[config.mk]
export PLATFORM = ihp-sg13g2
export DESIGN_NAME = rsa_in_loader
export DESIGN_NICKNAME = d
export VERILOG_FILES = /design/src/rtl/rsa_pkg.sv /design/src/rtl/rsa_in_loader.sv
export SDC_FILE = /design/constraint.sdc
export NUM_CORES = 1
export LEC_CHECK = 0
export ABC_AREA = 0
export ABC_CLOCK_PERIOD_IN_PS = 1330
export BUFFER_PORTS_ARGS = -buffer_cell sg13g2_buf_1
export CAP_MARGIN = 25
export CELL_PAD_IN_SITES_DETAIL_PLACEMENT = 0
export CELL_PAD_IN_SITES_GLOBAL_PLACEMENT = 1
export CORE_MARGIN = 20
export CORE_UTILIZATION = 30
export CTS_BUF_LIST = sg13g2_buf_4
export CTS_CLUSTER_DIAMETER = 30
export DETAILED_ROUTE_END_ITERATION = 10
export PLACE_DENSITY_LB_ADDON = 0.1
export SKIP_LAST_GASP = 1
export SLEW_MARGIN = 0
export SYNTH_ARGS = -nofsm -noshare
export SYNTH_HDL_FRONTEND = slang
export SYNTH_SLANG_ARGS = --single-unit
export TNS_END_PERCENT = 50
[constraint.sdc]
create_clock -name clk -period 1.33 [get_ports clk]
set_input_delay 0.0665 -clock clk [delete_from_list [all_inputs] [get_ports clk]]
set_output_delay 0.0665 -clock clk [all_outputs]
set_load 0.005 [all_outputs]
[src/rtl/rsa_pkg.sv]
// RSA_pkg: shared RSA types and constants.
//   MOD_WIDTH      - width of msg, key and modulus
//   WORD_WIDTH     - width of one word on the loader input stream
//   KeyType        - one MOD_WIDTH operand
//   RSAModIn       - {msg, key, modulus} record consumed by the RSA core
//   loader_state_t - rsa_in_loader state encoding
package RSA_pkg;

    localparam int MOD_WIDTH  = 256;
    localparam int WORD_WIDTH = 32;

    typedef logic [MOD_WIDTH-1:0] KeyType;

    typedef struct packed {
        KeyType msg;
        KeyType key;
        KeyType modulus;
    } RSAModIn;

    typedef enum logic {
        LD_COLLECT = 1'b0,
        LD_SEND    = 1'b1
    } loader_state_t;

endpackage

[src/rtl/rsa_in_loader.sv]
// rsa_in_loader: assembles a stream of WORD_WIDTH words into one RSAModIn
// record ({msg, key, modulus}) for the RSA core.
// Word order: all msg words, then key, then modulus; least-significant word
// of each field first.
// Ports:
//   clk     - clock, rising edge
//   rst     - asynchronous reset, active-low
//   i_valid - upstream word valid
//   i_ready - loader can accept a word this cycle
//   i_word  - upstream data word
//   o_valid - assembled record valid toward the RSA core
//   o_ready - RSA core accepts the record
//   o_out   - assembled record
// WORD_WIDTH must divide MOD_WIDTH exactly.
module rsa_in_loader
    import RSA_pkg::*;
#(
    parameter int WORD_WIDTH = RSA_pkg::WORD_WIDTH,
    parameter int MOD_WIDTH  = RSA_pkg::MOD_WIDTH
) (
    input  logic                  clk,
    input  logic                  rst,
    input  logic                  i_valid,
    output logic                  i_ready,
    input  logic [WORD_WIDTH-1:0] i_word,
    output logic                  o_valid,
    input  logic                  o_ready,
    output RSAModIn               o_out
);

    localparam int WPF   = MOD_WIDTH / WORD_WIDTH;  // words per field
    localparam int N     = 3 * WPF;                 // words per record
    localparam int CNT_W = $clog2(N);
    localparam logic [CNT_W-1:0] LAST = CNT_W'(N - 1);

    loader_state_t         state;
    loader_state_t         state_next;
    logic [CNT_W-1:0]      cnt;
    logic [WORD_WIDTH-1:0] words [N];
    logic [3*MOD_WIDTH-1:0] flat;

    always_ff @(posedge clk or negedge rst) begin
        if (!rst) begin
            state <= LD_COLLECT;
        end else begin
            state <= state_next;
        end
    end

    // i_ready and o_valid depend only on the registered state, so o_ready
    // never reaches i_ready combinationally.
    always_comb begin
        state_next = state;
        i_ready    = 1'b0;
        o_valid    = 1'b0;
        case (state)
            LD_COLLECT: begin
                i_ready = 1'b1;
                if (i_valid && (cnt == LAST)) begin
                    state_next = LD_SEND;
                end
            end
            LD_SEND: begin
                o_valid = 1'b1;
                if (o_ready) begin
                    state_next = LD_COLLECT;
                end
            end
            default: state_next = LD_COLLECT;
        endcase
    end

    // Slots are not cleared between records; every slot is rewritten before
    // the next record is presented.
    always_ff @(posedge clk or negedge rst) begin
        if (!rst) begin
            cnt <= '0;
            for (int i = 0; i < N; i++) begin
                words[i] <= '0;
            end
        end else if (i_valid && i_ready) begin
            words[cnt] <= i_word;
            cnt        <= (cnt == LAST) ? '0 : cnt + CNT_W'(1);
        end
    end

    // Stream slot g is word (g % WPF) of field (g / WPF); field 0 (msg) sits
    // in the most significant third of the packed record.
    for (genvar g = 0; g < N; g++) begin : g_slot
        localparam int F = g / WPF;
        localparam int K = g % WPF;
        assign flat[(2 - F) * MOD_WIDTH + K * WORD_WIDTH +: WORD_WIDTH] = words[g];
    end

    assign o_out = RSAModIn'(flat);

endmodule

# After elaboration in Yosys (flattened, before gate mapping)

Cells that the tools add are included.

Add/sub/neg operators: 1
$lt $le $gt $ge: 2
Equality and inequality tests: 1
Muxes and demuxes: 9
Bitwise logic cells: 2
Reduce and logical (&&, ||, !) cells: 3

Operator list:

| operator            | count |
|---|---|
| $bwmux 768          | 1 |
| $demux 32 s5        | 1 |
| $mux 32             | 1 |
| $ge 6x6->1 const B  | 1 |
| $lt 6x1->1 const B  | 1 |
| $not 5->6           | 1 |
| $add 5x1->5 const B | 1 |
| $eq 5x5->1 const B  | 1 |
| $mux 5              | 1 |
| $mux 1              | 4 |
| $logic_and 1x1->1   | 3 |
| $pmux 1 s2          | 1 |
| $not 1->1           | 1 |

Register bits: 774
Bits of input ports: 36
Output and inout port bits: 770
Logic and storage cells: 44

# Longest topological paths before layout

Gate-level depths: netlist of the first run.

Word-level depth: 6
Gate-level depth with buffers: 8
Depth with buffers taken out: 3

# Worst setup path after synthesis of the first run

OpenSTA, ideal clock, no wires.

Path type: register to register
From: register state
To: register words (netlist bit o_out[673])
Setup time: 0.122 ns
Arrival: 1.040 ns
Required time: 1.208 ns
Path slack: 0.168 ns
Stages on the path, launching flop included: 9
Path buffers: 5
Period minus slack after synthesis: 1.162 ns
Path through: dfrbpq_1 buf_8 nand3b_1 buf_4 buf_16 nor4_2 buf_8 buf_16 mux2_1

Word-level cells in the longest chain between the ends: 2

RTL lines:

| element                       | line                | RTL |
|---|---|---|
| start, declared               | rsa_in_loader.sv:36 | `loader_state_t state;` |
| start signal, assigned        | rsa_in_loader.sv:46 | `state <= state_next;` |
| $mux 1                        | rsa_in_loader.sv:56 | `case (state)` |
| $logic_and 1x1->1             | rsa_in_loader.sv:81 | `end else if (i_valid && i_ready) begin` |
| end signal, assigned by index | rsa_in_loader.sv:82 | `words[cnt] <= i_word;` |
| end, declared                 | rsa_in_loader.sv:39 | `logic [WORD_WIDTH-1:0] words [N];` |

Every way passes these cells.
A chain may end at the register's enable or synchronous reset.

# Final worst setup path of the first run

From: register cnt[0]
To: register words (netlist bit o_out[610])

Word-level cells in the longest chain between the ends: 6
Elaborated cells on any way between the ends: 7
Those cells by class: order compare: 2; mux: 3; bitwise: 1; reduce/logical: 1

RTL lines:

| element                                                               | line                | RTL |
|---|---|---|
| start, declared                                                       | rsa_in_loader.sv:38 | `logic [CNT_W-1:0] cnt;` |
| start signal, assigned                                                | rsa_in_loader.sv:83 | `cnt <= (cnt == LAST) ? '0 : cnt + CNT_W'(1);` |
| $not 5->6 (not written as such) *                                     | rsa_in_loader.sv:82 |  |
| $ge 6x6->1 (not written as such) / $lt 6x1->1 (equally long branches) | rsa_in_loader.sv:82 |  |
| $logic_and 1x1->1 (not written as such)                               | rsa_in_loader.sv:82 |  |
| $mux 32 (not written as such)                                         | rsa_in_loader.sv:82 |  |
| $demux 32 s5 *                                                        | rsa_in_loader.sv:82 |  |
| $bwmux 768 *                                                          | rsa_in_loader.sv:82 |  |

Mark *: on every way between the ends. The rest lies on a longest branch, timed or not.

==> metrics.md, run 1 <==
| Metric | Value |
|---|---|
| Util after Layout | `between 30% and 40%` |
| Post-Synthesis Cells | `1801` |
| Setup violators final | `0` |
| Global-route wire length before repair | `221 mm` |
| Worst slew pin tran | `0.369 ns` |
| Violated checks | `fanout limit` |
| ANT nets after route | `0` |
| Antenna violations before repair | `1` |
| Tap cells | `0` |
| Clk pin slew, worst setup/hold paths | `0.04 ns` |
| Crit-path cells | `nand3b_1 -> buf_8 -> buf_16 -> nor4_2 -> buf_4 -> buf_16 -> mux2_1` |
| Sequential area share after synthesis | `67.6%` |
| # DRC | `0` |
| Row count | `~110` |
| Number of vias per cell | `5.75` |
| Min cycle time layout | `1.33 ns` |
| Initial DRC count | `slightly below 800` |
| DP HPWL | `130 mm` |
| Post-Syn Area | `roughly 56000 µm²` |
| Post-route clock skew | `0.0342 ns` |
| Die Y | `472 µm` |
| Slowest stage cell, crit path | `dfrbpq_2` |
| Most common cell on crit path | `buf_16` |
| Vias | `19500` |
| Lkg Pwr | `about 7600 nW` |
| Share of layout cells above drive strength 1 | `19.4%` |
| Kind of cell adding the most delay to the critical path | `buffers and inverters` |
| Worst-Skew Late Latency | `0.64 ns` |
| FF/Latch Area | `37900 µm²` |
| Period Utilization, post-route | `99.8%` |
| Top Ports | `806` |
| GRT Total Usage | `9.27%` |
| Die ar. | `223000 µm²` |
| Slew Limit Fails | `0` |
| CP required | `between 1.5 and 2 ns` |
| Largest cells by area after synthesis | `dfrbpq_1, mux2_1, buf_8` |
| Dominant synthesized flop cell | `dfrbpq_1` |
| Metal4 Wirelength | `around 2.7 mm` |
| Largest net degree at the start of global routing | `17` |
| Worst path max stage delay | `around 0.21 ns` |
| I/O Buffers | `around 810` |
| CP bufs+invs | `4` |
| Share of the synthesized area in the top cell type | `between 60% and 70%` |
| Setup TNS Final | `0 ns` |
| Final hold violation count | `0` |
| CP Launch Type | `flip-flop` |
| Nets | `3285` |
| Max cap viols | `0` |
| Routed wire length | `164 mm` |
| Metal3 WL | `74.9 mm` |
| Max IR drop VDD | `between 10000 and 15000 µV` |
| Maximum clock path buffer count | `4` |
| Avg Cell Area, Syn | `31.1 µm²` |
| Pre-Repair DR Iteration Count | `4` |
| GR Util Metal3 | `15.4%` |
| Fillcell total | `11100` |
| TritonCTS clock tree | `done` |
| Most Used Layer, Global Route | `Metal2` |
| Most common cell in the netlist | `dfrbpq_1` |
| Root buffer cell | `buf_4` |
| Routed WL per cell | `slightly below 50 µm` |
| CP max FO | `7` |
| Outcome | `finished with violations` |
| Die X-Extent | `472 µm` |
| Vias in the first global route | `21700` |
| Clk sinks | `774` |
| Synth area leader | `dfrbpq_1` |
| CP endpoint kind | `flip-flop` |
| Area occupied by multi-input gates | `14600 µm²` |
| Worst setup path category | `reg2reg` |
| Post-Syn Nets | `1837` |
| Ys Warns | `1` |
| HP Class | `in2reg` |
| Core region area | `about 180000 µm²` |
| CP arrival | `1.81 ns` |
| Num CTS Buffers | `324` |
| Slew margin rel. | `~85%` |
| Initial Utilization | `30.4%` |
| Fmax | `0.753 GHz` |
| H-tree lvl count | `6` |
| Area grow syn2layout | `26.0%` |
| Pins over their fanout limit | `1` |
| Gpl congestion | `about 0.58` |
| Routed Metal2 length | `~86 mm` |
| Unique masters post-synth | `24` |
| Power Dens Cells | `1210 nW/µm²` |
| RSZ-0062 raised after global routing | `true` |
| Synth cell count leaders | `dfrbpq_1, mux2_1, buf_1, buf_8, buf_4` |
| Metal2 GRT Util | `22.2%` |
| Gr ovfl total | `0` |
| Number of synthesized register bits | `774` |
| Grt Metal4 use | `0.0653%` |
[worst register-to-register path, stage delays in order, from the launching register on]
cell	delay, ns
dfrbpq_2	0.21
nand3b_1	0.12
buf_8	0.12
buf_16	0.08
nor4_2	0.21
buf_4	0.19
buf_16	0.09
mux2_1	0.16
[metal layers]
metal | vias up | part of all wire (%)
Metal5 | - | 0.098
Metal4 | 4 | 1.6
Metal3 | 169 | 46
Metal2 | 9371 | 53
Metal1 | 10000 | -
[cell families (layout without fill, tap and decap cells)]
group           Yosys count  count (layout)  share of synthesized area, %
buf+inv                 212            1809                          6.38
other cells               0               1                             0
mux                     768             768                          24.9
xor+xnor                  3               3                        0.0777
compound gates            2               2                        0.0453
simple gates             42              42                          1.02
flops                   774             774                          67.6
[power breakdown]
group	internal [mW]	switching (mW)
Combinational	9.72	8.09
Sequential	46.1	4.53
Clock	9.71	7.21
[cell type report]
type,instances,area share [%]
Sequential cell,774,53.7
Multi-Input combinational cell,815,20.7
Timing Repair Buffer,1331,17.3
Clock buffer,337,6.92
Clock inverter,138,1.34
Inverter,3,0.0257
Antenna cell,1,0.00770
[flip-flops by register name, indices dropped and copies added, names as in the netlist]
name / count
o_out: 768
state: 1
cnt: 5
[worst paths after layout]
| kind | from | endpoint | slack (ns) | depth (start not counted) |
|---|---|---|---|---|
| max in group asynchronous | rst | o_out[684] | 0.43 | 6 |
| min in group asynchronous | rst | o_out[491] | 0.41 | 4 |
| hold reg to reg | o_out[69] | o_out[69] | 0.31 | 1 |
| setup / recovery | cnt[0] | o_out[610] | 0.002 | 7 |
| hold / removal | o_ready | state | 0.12 | 4 |
| setup reg to reg | cnt[0] | o_out[610] | 0.002 | 7 |
[through the flow]
stage / cell area [µm²] / setup WS (ns) / hold WS (ns) / power, mW / std cells
after CTS: 69700 / -0.0373 / 0.0168 / 85.8 / 3341
after global placement: 63200 / -0.146 / 0.306 / 68.7 / 2830
after global routing: 70700 / -0.0607 / 0.00586 / 89.4 / 3398
final: 70700 / 0.00230 / 0.116 / 85.4 / 3399
after floorplan: 56100 / 0.168 / 0.164 / 57.4 / 1801
after detailed placement: 63200 / -0.129 / 0.302 / 68.8 / 2830
[layout by cell type, fill, tap and decap left out, types with 2 or more instances in the layout]
cell type / instances
buf_16: 12
a21o_1: 2
inv_2: 48
nor2_1: 3
dfrbpq_1: 768
nand2b_2: 4
inv_4: 20
or2_2: 2
nor3_2: 9
buf_4: 379
inv_1: 73
nand3_1: 2
buf_2: 83
nand4_1: 3
buf_1: 1076
nor4_2: 12
buf_8: 83
dfrbpq_2: 6
dlygate4sd3_1: 35
nand2b_1: 2
mux2_1: 768
xnor2_1: 2
nor2b_1: 2
nand3b_1: 3
[timing repair]
action                                  4_1_cts  5_1_grt
hold buffers                                 34        1
endpoints found under the setup margin      216      442
pin swaps                                     2       14
hold endpoints to repair                    578        3
setup buffers                                 2       56
gates resized for setup                       8       62
cloned                                        0        0
(Power assumes the default switching activity.)
==> run 2: changes to the inputs <==
--- a/config.mk
+++ b/config.mk
@@ -7,7 +7,6 @@
 export LEC_CHECK = 0
 export ABC_AREA = 0
 export ABC_CLOCK_PERIOD_IN_PS = 1330
-export BUFFER_PORTS_ARGS = -buffer_cell sg13g2_buf_1
 export CAP_MARGIN = 25
 export CELL_PAD_IN_SITES_DETAIL_PLACEMENT = 0
 export CELL_PAD_IN_SITES_GLOBAL_PLACEMENT = 1
@@ -16,6 +15,7 @@
 export CTS_BUF_LIST = sg13g2_buf_4
 export CTS_CLUSTER_DIAMETER = 30
 export DETAILED_ROUTE_END_ITERATION = 10
+export DONT_BUFFER_PORTS = 1
 export PLACE_DENSITY_LB_ADDON = 0.1
 export SKIP_LAST_GASP = 1
 export SLEW_MARGIN = 0
==> run 2 against run 1 <==
Compared with the run above: the flow finishes with violations (hold timing, fanout limit); clock-buffer cell count unchanged; sequential power up 7.9%; flip-flop and latch count unchanged; total power down 4.7%; die area unchanged; first-iteration DRC count down 4.4%; sequential share of layout area up 5.9 points; via count down 14%; cell count down 26%; non-clock buffer count down 903; register-to-register slack better by 0.03 ns; critical endpoint is now o_out[313].
==> metrics.md, run 2 (synthesized netlist as in run 1, its figures left out) <==
| Metric | Value |
|---|---|
| Outcome | `finished with violations` |
| Violated checks | `hold timing, fanout limit` |
| Initial Utilization | `30.4% (unchanged)` |
| Slew Limit Fails | `0 (unchanged)` |
| Post-Layout Inst Area | `63700 µm² (-9.9%)` |
| Area grow syn2layout | `13.6%` |
| ANT nets after route | `0 (unchanged)` |
| DP HPWL | `117 mm (-9.9%)` |
| Antenna violations before repair | `2 (+1)` |
| Power Dens Cells | `1280 nW/µm² (+5.7%)` |
| RSZ-0062 raised after global routing | `true` |
| Most common cell after layout, fill and taps aside | `dfrbpq_1` |
| Nets | `2379 (-28%)` |
| Number of vias per cell | `6.73 (+17%)` |
| # DRC | `0 (unchanged)` |
| Routed wire length | `165 mm (+0.72%)` |
| Vias in the first global route | `17900 (-18%)` |
| Worst setup path category | `reg2reg` |
| Metal4 Wirelength | `2.47 mm (-6.8%)` |
| H-tree lvl count | `6 (unchanged)` |
| Ant diodes | `0 (-1)` |
| Max IR drop VDD | `15100 µV (+22%)` |
| Pins over their fanout limit | `11 (+10)` |
| Tap cells | `0 (unchanged)` |
| Commonest cells after routing, fill and taps aside | `dfrbpq_1, mux2_1, buf_4` |
| TritonCTS clock tree | `done` |
| Gr ovfl total | `0 (unchanged)` |
| CP max FO | `8 (+1)` |
| Metal3 WL | `77.8 mm (+3.9%)` |
| Top Ports | `806 (unchanged)` |
| Min cycle time layout | `1.29 ns (-0.0342 ns)` |
| R2R cell count | `7 (unchanged)` |
| Period Utilization, post-route | `97.3% (-2.6 points)` |
| CP endpoint kind | `flip-flop` |
| Die Y | `472 µm (unchanged)` |
| Setup violators final | `0 (unchanged)` |
| Clk pin slew, worst setup/hold paths | `0.03 ns (about the same)` |
| Maximum clock path buffer count | `4 (unchanged)` |
| Slew margin rel. | `67.1% (-18 points)` |
| Share of layout cells above drive strength 1 | `23.6% (+4.3 points)` |
| GRT Total Usage | `8.88% (-0.38 points)` |
| CP Launch Type | `flip-flop` |
| Util after Layout | `34.5% (-3.8 points)` |
| Post-route clock skew | `0.0245 ns (-0.00971 ns)` |
| Row count | `113 (unchanged)` |
| Power Total | `81.4 mW (-4.7%)` |
| Post-DP Area | `55700 µm² (-12%)` |
| CP required | `1.83 ns (+0.02 ns)` |
| Worst-Skew Late Latency | `0.64 ns (about the same)` |
| Initial DRC count | `746 (-4.4%)` |
| Vias | `16800 (-14%)` |
| Routed Metal2 length | `84.9 mm (-1.6%)` |
| CP arrival | `1.79 ns (-0.02 ns)` |
| Max reg flops | `768 (unchanged)` |
| I/O Buffers | `0 (-100%)` |
| Routed WL per cell | `66.0 µm (+37%)` |
| Core region area | `185000 µm² (unchanged)` |
| Lkg Pwr | `8020 nW (+5.4%)` |
| Die ar. | `223000 µm² (unchanged)` |
| Clk sinks | `774 (unchanged)` |
| Gpl congestion | `0.572 (-1.1%)` |
| Max cap viols | `0 (unchanged)` |
| Largest net degree at the start of global routing | `173 (+156)` |
| WHS | `-0.446 ns (-0.562 ns)` |
| Global-route wire length before repair | `207 mm (-6.6%)` |
| Fmax | `0.773 GHz (+2.6%)` |
| Pre-Repair DR Iteration Count | `4 (unchanged)` |
| Worst slew pin tran | `0.824 ns (+0.455 ns)` |
| Root buffer cell | `buf_4` |
| Final hold violation count | `204 (+204)` |
| HP Class | `in2async` |
| Num CTS Buffers | `321 (-0.93%)` |
| Die X-Extent | `472 µm (unchanged)` |
-- run 2: cell types whose count changed in the layout (fill, tap and decap cells not counted), sizes merged --
| cell | previous run | this run |
|---|---|---|
| dlygate4sd3 | 35 | 44 |
| antennanp | 1 | 0 |
| buf | 1633 | 721 |
| inv | 141 | 148 |
-- run 2: path summary, 6_finish.rpt --
kind	start	end	slack, ns
min in group clk	i_word[19]	o_out[755]	-0.43
hold reg to reg	o_out[213]	o_out[213]	0.33
max in group asynchronous	rst	o_out[163]	0.34
hold / removal	rst	o_out[275]	-0.45
setup / recovery	cnt[4]	o_out[313]	0.04
setup reg to reg	cnt[4]	o_out[313]	0.04
-- run 2: cell type report --
cell class,instances,area (µm²)
multi-input cells,815,14600
flip-flops and latches,774,37900
repair buffers,428,5160
clock inverters,145,1070
inverters,3,18.1
clock buffers,337,4890
fillers,11200,121000
-- run 2: what timing repair did --
item                                   in CTS  in global routing
hold buffers                               28                 20
setup endpoints to repair                 198                507
gates cloned                                0                  0
setup buffers                               3                 18
endpoints found under the hold margin     944                796
resized for setup                           9                 38
pin swaps                                   2                 10
-- run 2: per-stage QoR --
step / setup TNS, ns / setup slack, ns / cells / hold WS (ns)
after floorplan: 0 / 0.168 / 1801 / 0.164
after global placement: -66.00 / -0.545 / 1856 / 0.212
after detailed placement: -75.92 / -0.562 / 1856 / 0.219
after CTS: -2.10 / -0.0441 / 2369 / -0.511
after global routing: -0.516 / -0.0223 / 2502 / -0.564
final: 0 / 0.0365 / 2502 / -0.446
-- run 2: per-layer routing --
| layer | vias to the layer above | track usage (%) | part of all wire, % |
|---|---|---|---|
| Metal5 | - | 0 | 0.023 |
| Metal4 | 10 | 0.166 | 1.5 |
| Metal3 | 209 | 14.9 | 47 |
| Metal2 | 8406 | 21.1 | 51 |
| Metal1 | 8210 | - | - |
-- run 2: critical path: stages (launching register included) --
cell,delay (ns)
dfrbpq_2,0.21
buf_2,0.11
nand2b_2,0.15
buf_1,0.10
nor4_2,0.12
buf_8,0.14
buf_2,0.15
mux2_1,0.19
-- run 2: power by group --
part           total [mW]  switching (mW)  internal (mW)
Sequential           54.6            8.43           46.2
Clock                17.3            7.50           9.82
Combinational        9.43            2.91           6.52
Total                81.4            18.8           62.5
==> run 3: changes to the inputs <==
--- a/config.mk
+++ b/config.mk
@@ -11,11 +11,12 @@
 export CELL_PAD_IN_SITES_DETAIL_PLACEMENT = 0
 export CELL_PAD_IN_SITES_GLOBAL_PLACEMENT = 1
 export CORE_MARGIN = 20
-export CORE_UTILIZATION = 30
+export CORE_UTILIZATION = 45
 export CTS_BUF_LIST = sg13g2_buf_4
 export CTS_CLUSTER_DIAMETER = 30
 export DETAILED_ROUTE_END_ITERATION = 10
 export DONT_BUFFER_PORTS = 1
+export HOLD_SLACK_MARGIN = 0.12
 export PLACE_DENSITY_LB_ADDON = 0.1
 export SKIP_LAST_GASP = 1
 export SLEW_MARGIN = 0
==> run 3 against run 2 <==
Compared with the run above: the flow still finishes with violations (hold timing, fanout limit); clock skew rose by 0.0039 ns; clock power down 11%; sequential share of layout area is 0.67 points higher; critical path type unchanged; critical endpoint is now o_out[445].
==> metrics.md, run 3 (synthesized netlist as in run 1, its figures left out) <==
| Metric | Value |
|---|---|
| Slew margin rel. | `66.3% (-0.88 points)` |
| Period Utilization, post-route | `96.5% (-0.79 points)` |
| Gr ovfl total | `0 (unchanged)` |
| Antenna violations before repair | `3 (+1)` |
| Area grow syn2layout | `12.4%` |
| CP Launch Type | `flip-flop` |
| Slew Limit Fails | `0 (unchanged)` |
| Most common cell after layout, fill and taps aside | `dfrbpq_1` |
| Routed wire length | `147 mm (-11%)` |
| ANT nets after route | `0 (unchanged)` |
| Gpl congestion | `0.603 (+5.5%)` |
| PnR worst setup slack | `0.0470 ns (+0.0105 ns)` |
| CP arrival | `1.77 ns (-0.02 ns)` |
| I/O Buffers | `0 (unchanged)` |
| Share of layout cells above drive strength 1 | `22.5% (-1.2 points)` |
| Post-DP Area | `55700 µm² (about the same)` |
| GR Util Metal3 | `20.1% (+5.3 points)` |
| Max cap viols | `0 (unchanged)` |
| Die ar. | `154000 µm² (-31%)` |
| GRT Total Usage | `11.4% (+2.5 points)` |
| Commonest cells after routing, fill and taps aside | `dfrbpq_1, mux2_1, buf_4` |
| Post-route clock skew | `0.0284 ns (+0.00392 ns)` |
| Setup violators final | `0 (unchanged)` |
| CP required | `1.82 ns (about the same)` |
| Placed cells | `1863 (+0.38%)` |
| Worst-Skew Late Latency | `0.63 ns (about the same)` |
| Clk sinks | `774 (unchanged)` |
| # DRC | `0 (unchanged)` |
| Pre-CTS WS | `-0.319 ns (+0.243 ns)` |
| Fillcell total | `6240 (-44%)` |
| Max reg flops | `768 (unchanged)` |
| Worst setup path category | `reg2reg` |
| Tap cells | `0 (unchanged)` |
| Most Used Layer, Global Route | `Metal2` |
| Outcome | `finished with violations` |
| Die X-Extent | `393 µm (-17%)` |
| Top Ports | `806 (unchanged)` |
| CP endpoint kind | `flip-flop` |
| Num CTS Buffers | `254 (-21%)` |
| Power Total | `78.9 mW (-3.0%)` |
| Metal3 WL | `72.3 mm (-7.0%)` |
| Lkg Pwr | `4220 nW (-47%)` |
| Clk pin slew, worst setup/hold paths | `0.04 ns (about the same)` |
| Die Y | `393 µm (-17%)` |
| TritonCTS clock tree | `done` |
| Row count | `92 (-19%)` |
| Grt Metal4 use | `0.122% (-0.044 points)` |
| Core region area | `123000 µm² (-34%)` |
| Pins over their fanout limit | `5 (-6)` |
| Global-route wire length before repair | `187 mm (-9.5%)` |
| Nets | `2342 (-1.6%)` |
| Final hold violation count | `172 (-16%)` |
| Violated checks | `hold timing, fanout limit` |
| Util after Layout | `51.4% (+17 points)` |
| Pre-Repair DR Iteration Count | `6 (+2)` |
| Vias | `16700 (-0.68%)` |
| WHS | `-0.424 ns (+0.0224 ns)` |
| HP Class | `in2reg` |
| Largest net degree at the start of global routing | `90 (-48%)` |
| Initial DRC count | `881 (+18%)` |
| Post-Layout Inst Area | `63000 µm² (-1.1%)` |
| Routed Metal2 length | `71.4 mm (-16%)` |
| Initial Utilization | `45.7% (+15 points)` |
| Vias in the first global route | `17200 (-3.8%)` |
| Number of vias per cell | `6.74 (+0.24%)` |
| Max IR drop VDD | `17300 µV (+14%)` |
| Ant diodes | `0 (unchanged)` |
| Min cycle time layout | `1.28 ns (-0.0105 ns)` |
| Root buffer cell | `buf_4` |
| DP HPWL | `106 mm (-9.9%)` |
| CP max FO | `8 (unchanged)` |
| H-tree lvl count | `5 (-1)` |
| Power Dens Cells | `1250 nW/µm² (-1.9%)` |
| Setup TNS Final | `0 ns (unchanged)` |
| Layout Cells excl Fill | `2479 (-0.92%)` |
| Fmax | `0.779 GHz (+0.82%)` |
| Worst slew pin tran | `0.846 ns (+0.0220 ns)` |
| Metal2 GRT Util | `25.7% (+4.6 points)` |
| Metal4 Wirelength | `3.26 mm (+32%)` |
| Maximum clock path buffer count | `4 (unchanged)` |
| RSZ-0062 raised after global routing | `true` |
| Routed WL per cell | `59.3 µm (-10%)` |
run 3: where the power goes:
part           switching (mW)  internal [mW]
combinational            2.88           6.46
sequential               8.08           46.1
clock                    7.25           8.16
run 3: worst paths after layout:
check / startpoint / depth (start not counted) / to / slack, ns
setup reg to reg: cnt[0] / 7 / o_out[445] / 0.05
max in group asynchronous: rst / 9 / o_out[697] / 0.08
min in group asynchronous: rst / 4 / o_out[99] / 0.30
setup / recovery: cnt[0] / 7 / o_out[445] / 0.05
hold / removal: i_word[26] / 1 / o_out[474] / -0.42
hold reg to reg: o_out[130] / 1 / o_out[130] / 0.33
run 3: what timing repair did:
action	4_1_cts	5_1_grt
endpoints found under the hold margin	876	774
setup buffers	8	16
setup endpoints to repair	130	427
hold buffers	37	16
pin swaps	6	6
gates resized for setup	1	24
run 3: critical path, stage by stage, from the launching register on:
cell and delay, ns:
dfrbpq_1 0.21, nand3b_1 0.09, buf_4 0.13, buf_1 0.12
nor3_2 0.13, buf_8 0.13, buf_2 0.16, mux2_1 0.19
run 3: layout make-up:
| class | count | area [µm²] | share of cell area [%] |
|---|---|---|---|
| clock buffers | 267 | 3880 | 6.15 |
| clock inverters | 162 | 1380 | 2.20 |
| flip-flops and latches | 774 | 37900 | 60.2 |
| inverters | 3 | 18.1 | 0.0288 |
| multi-input cells | 815 | 14600 | 23.2 |
| repair buffers | 458 | 5210 | 8.27 |
run 3: metal layers:
layer,share of wire [%],vias to the layer above
Metal1,-,8130
Metal2,49,8352
Metal4,2.2,6
Metal5,0.11,-
Metal3,49,232
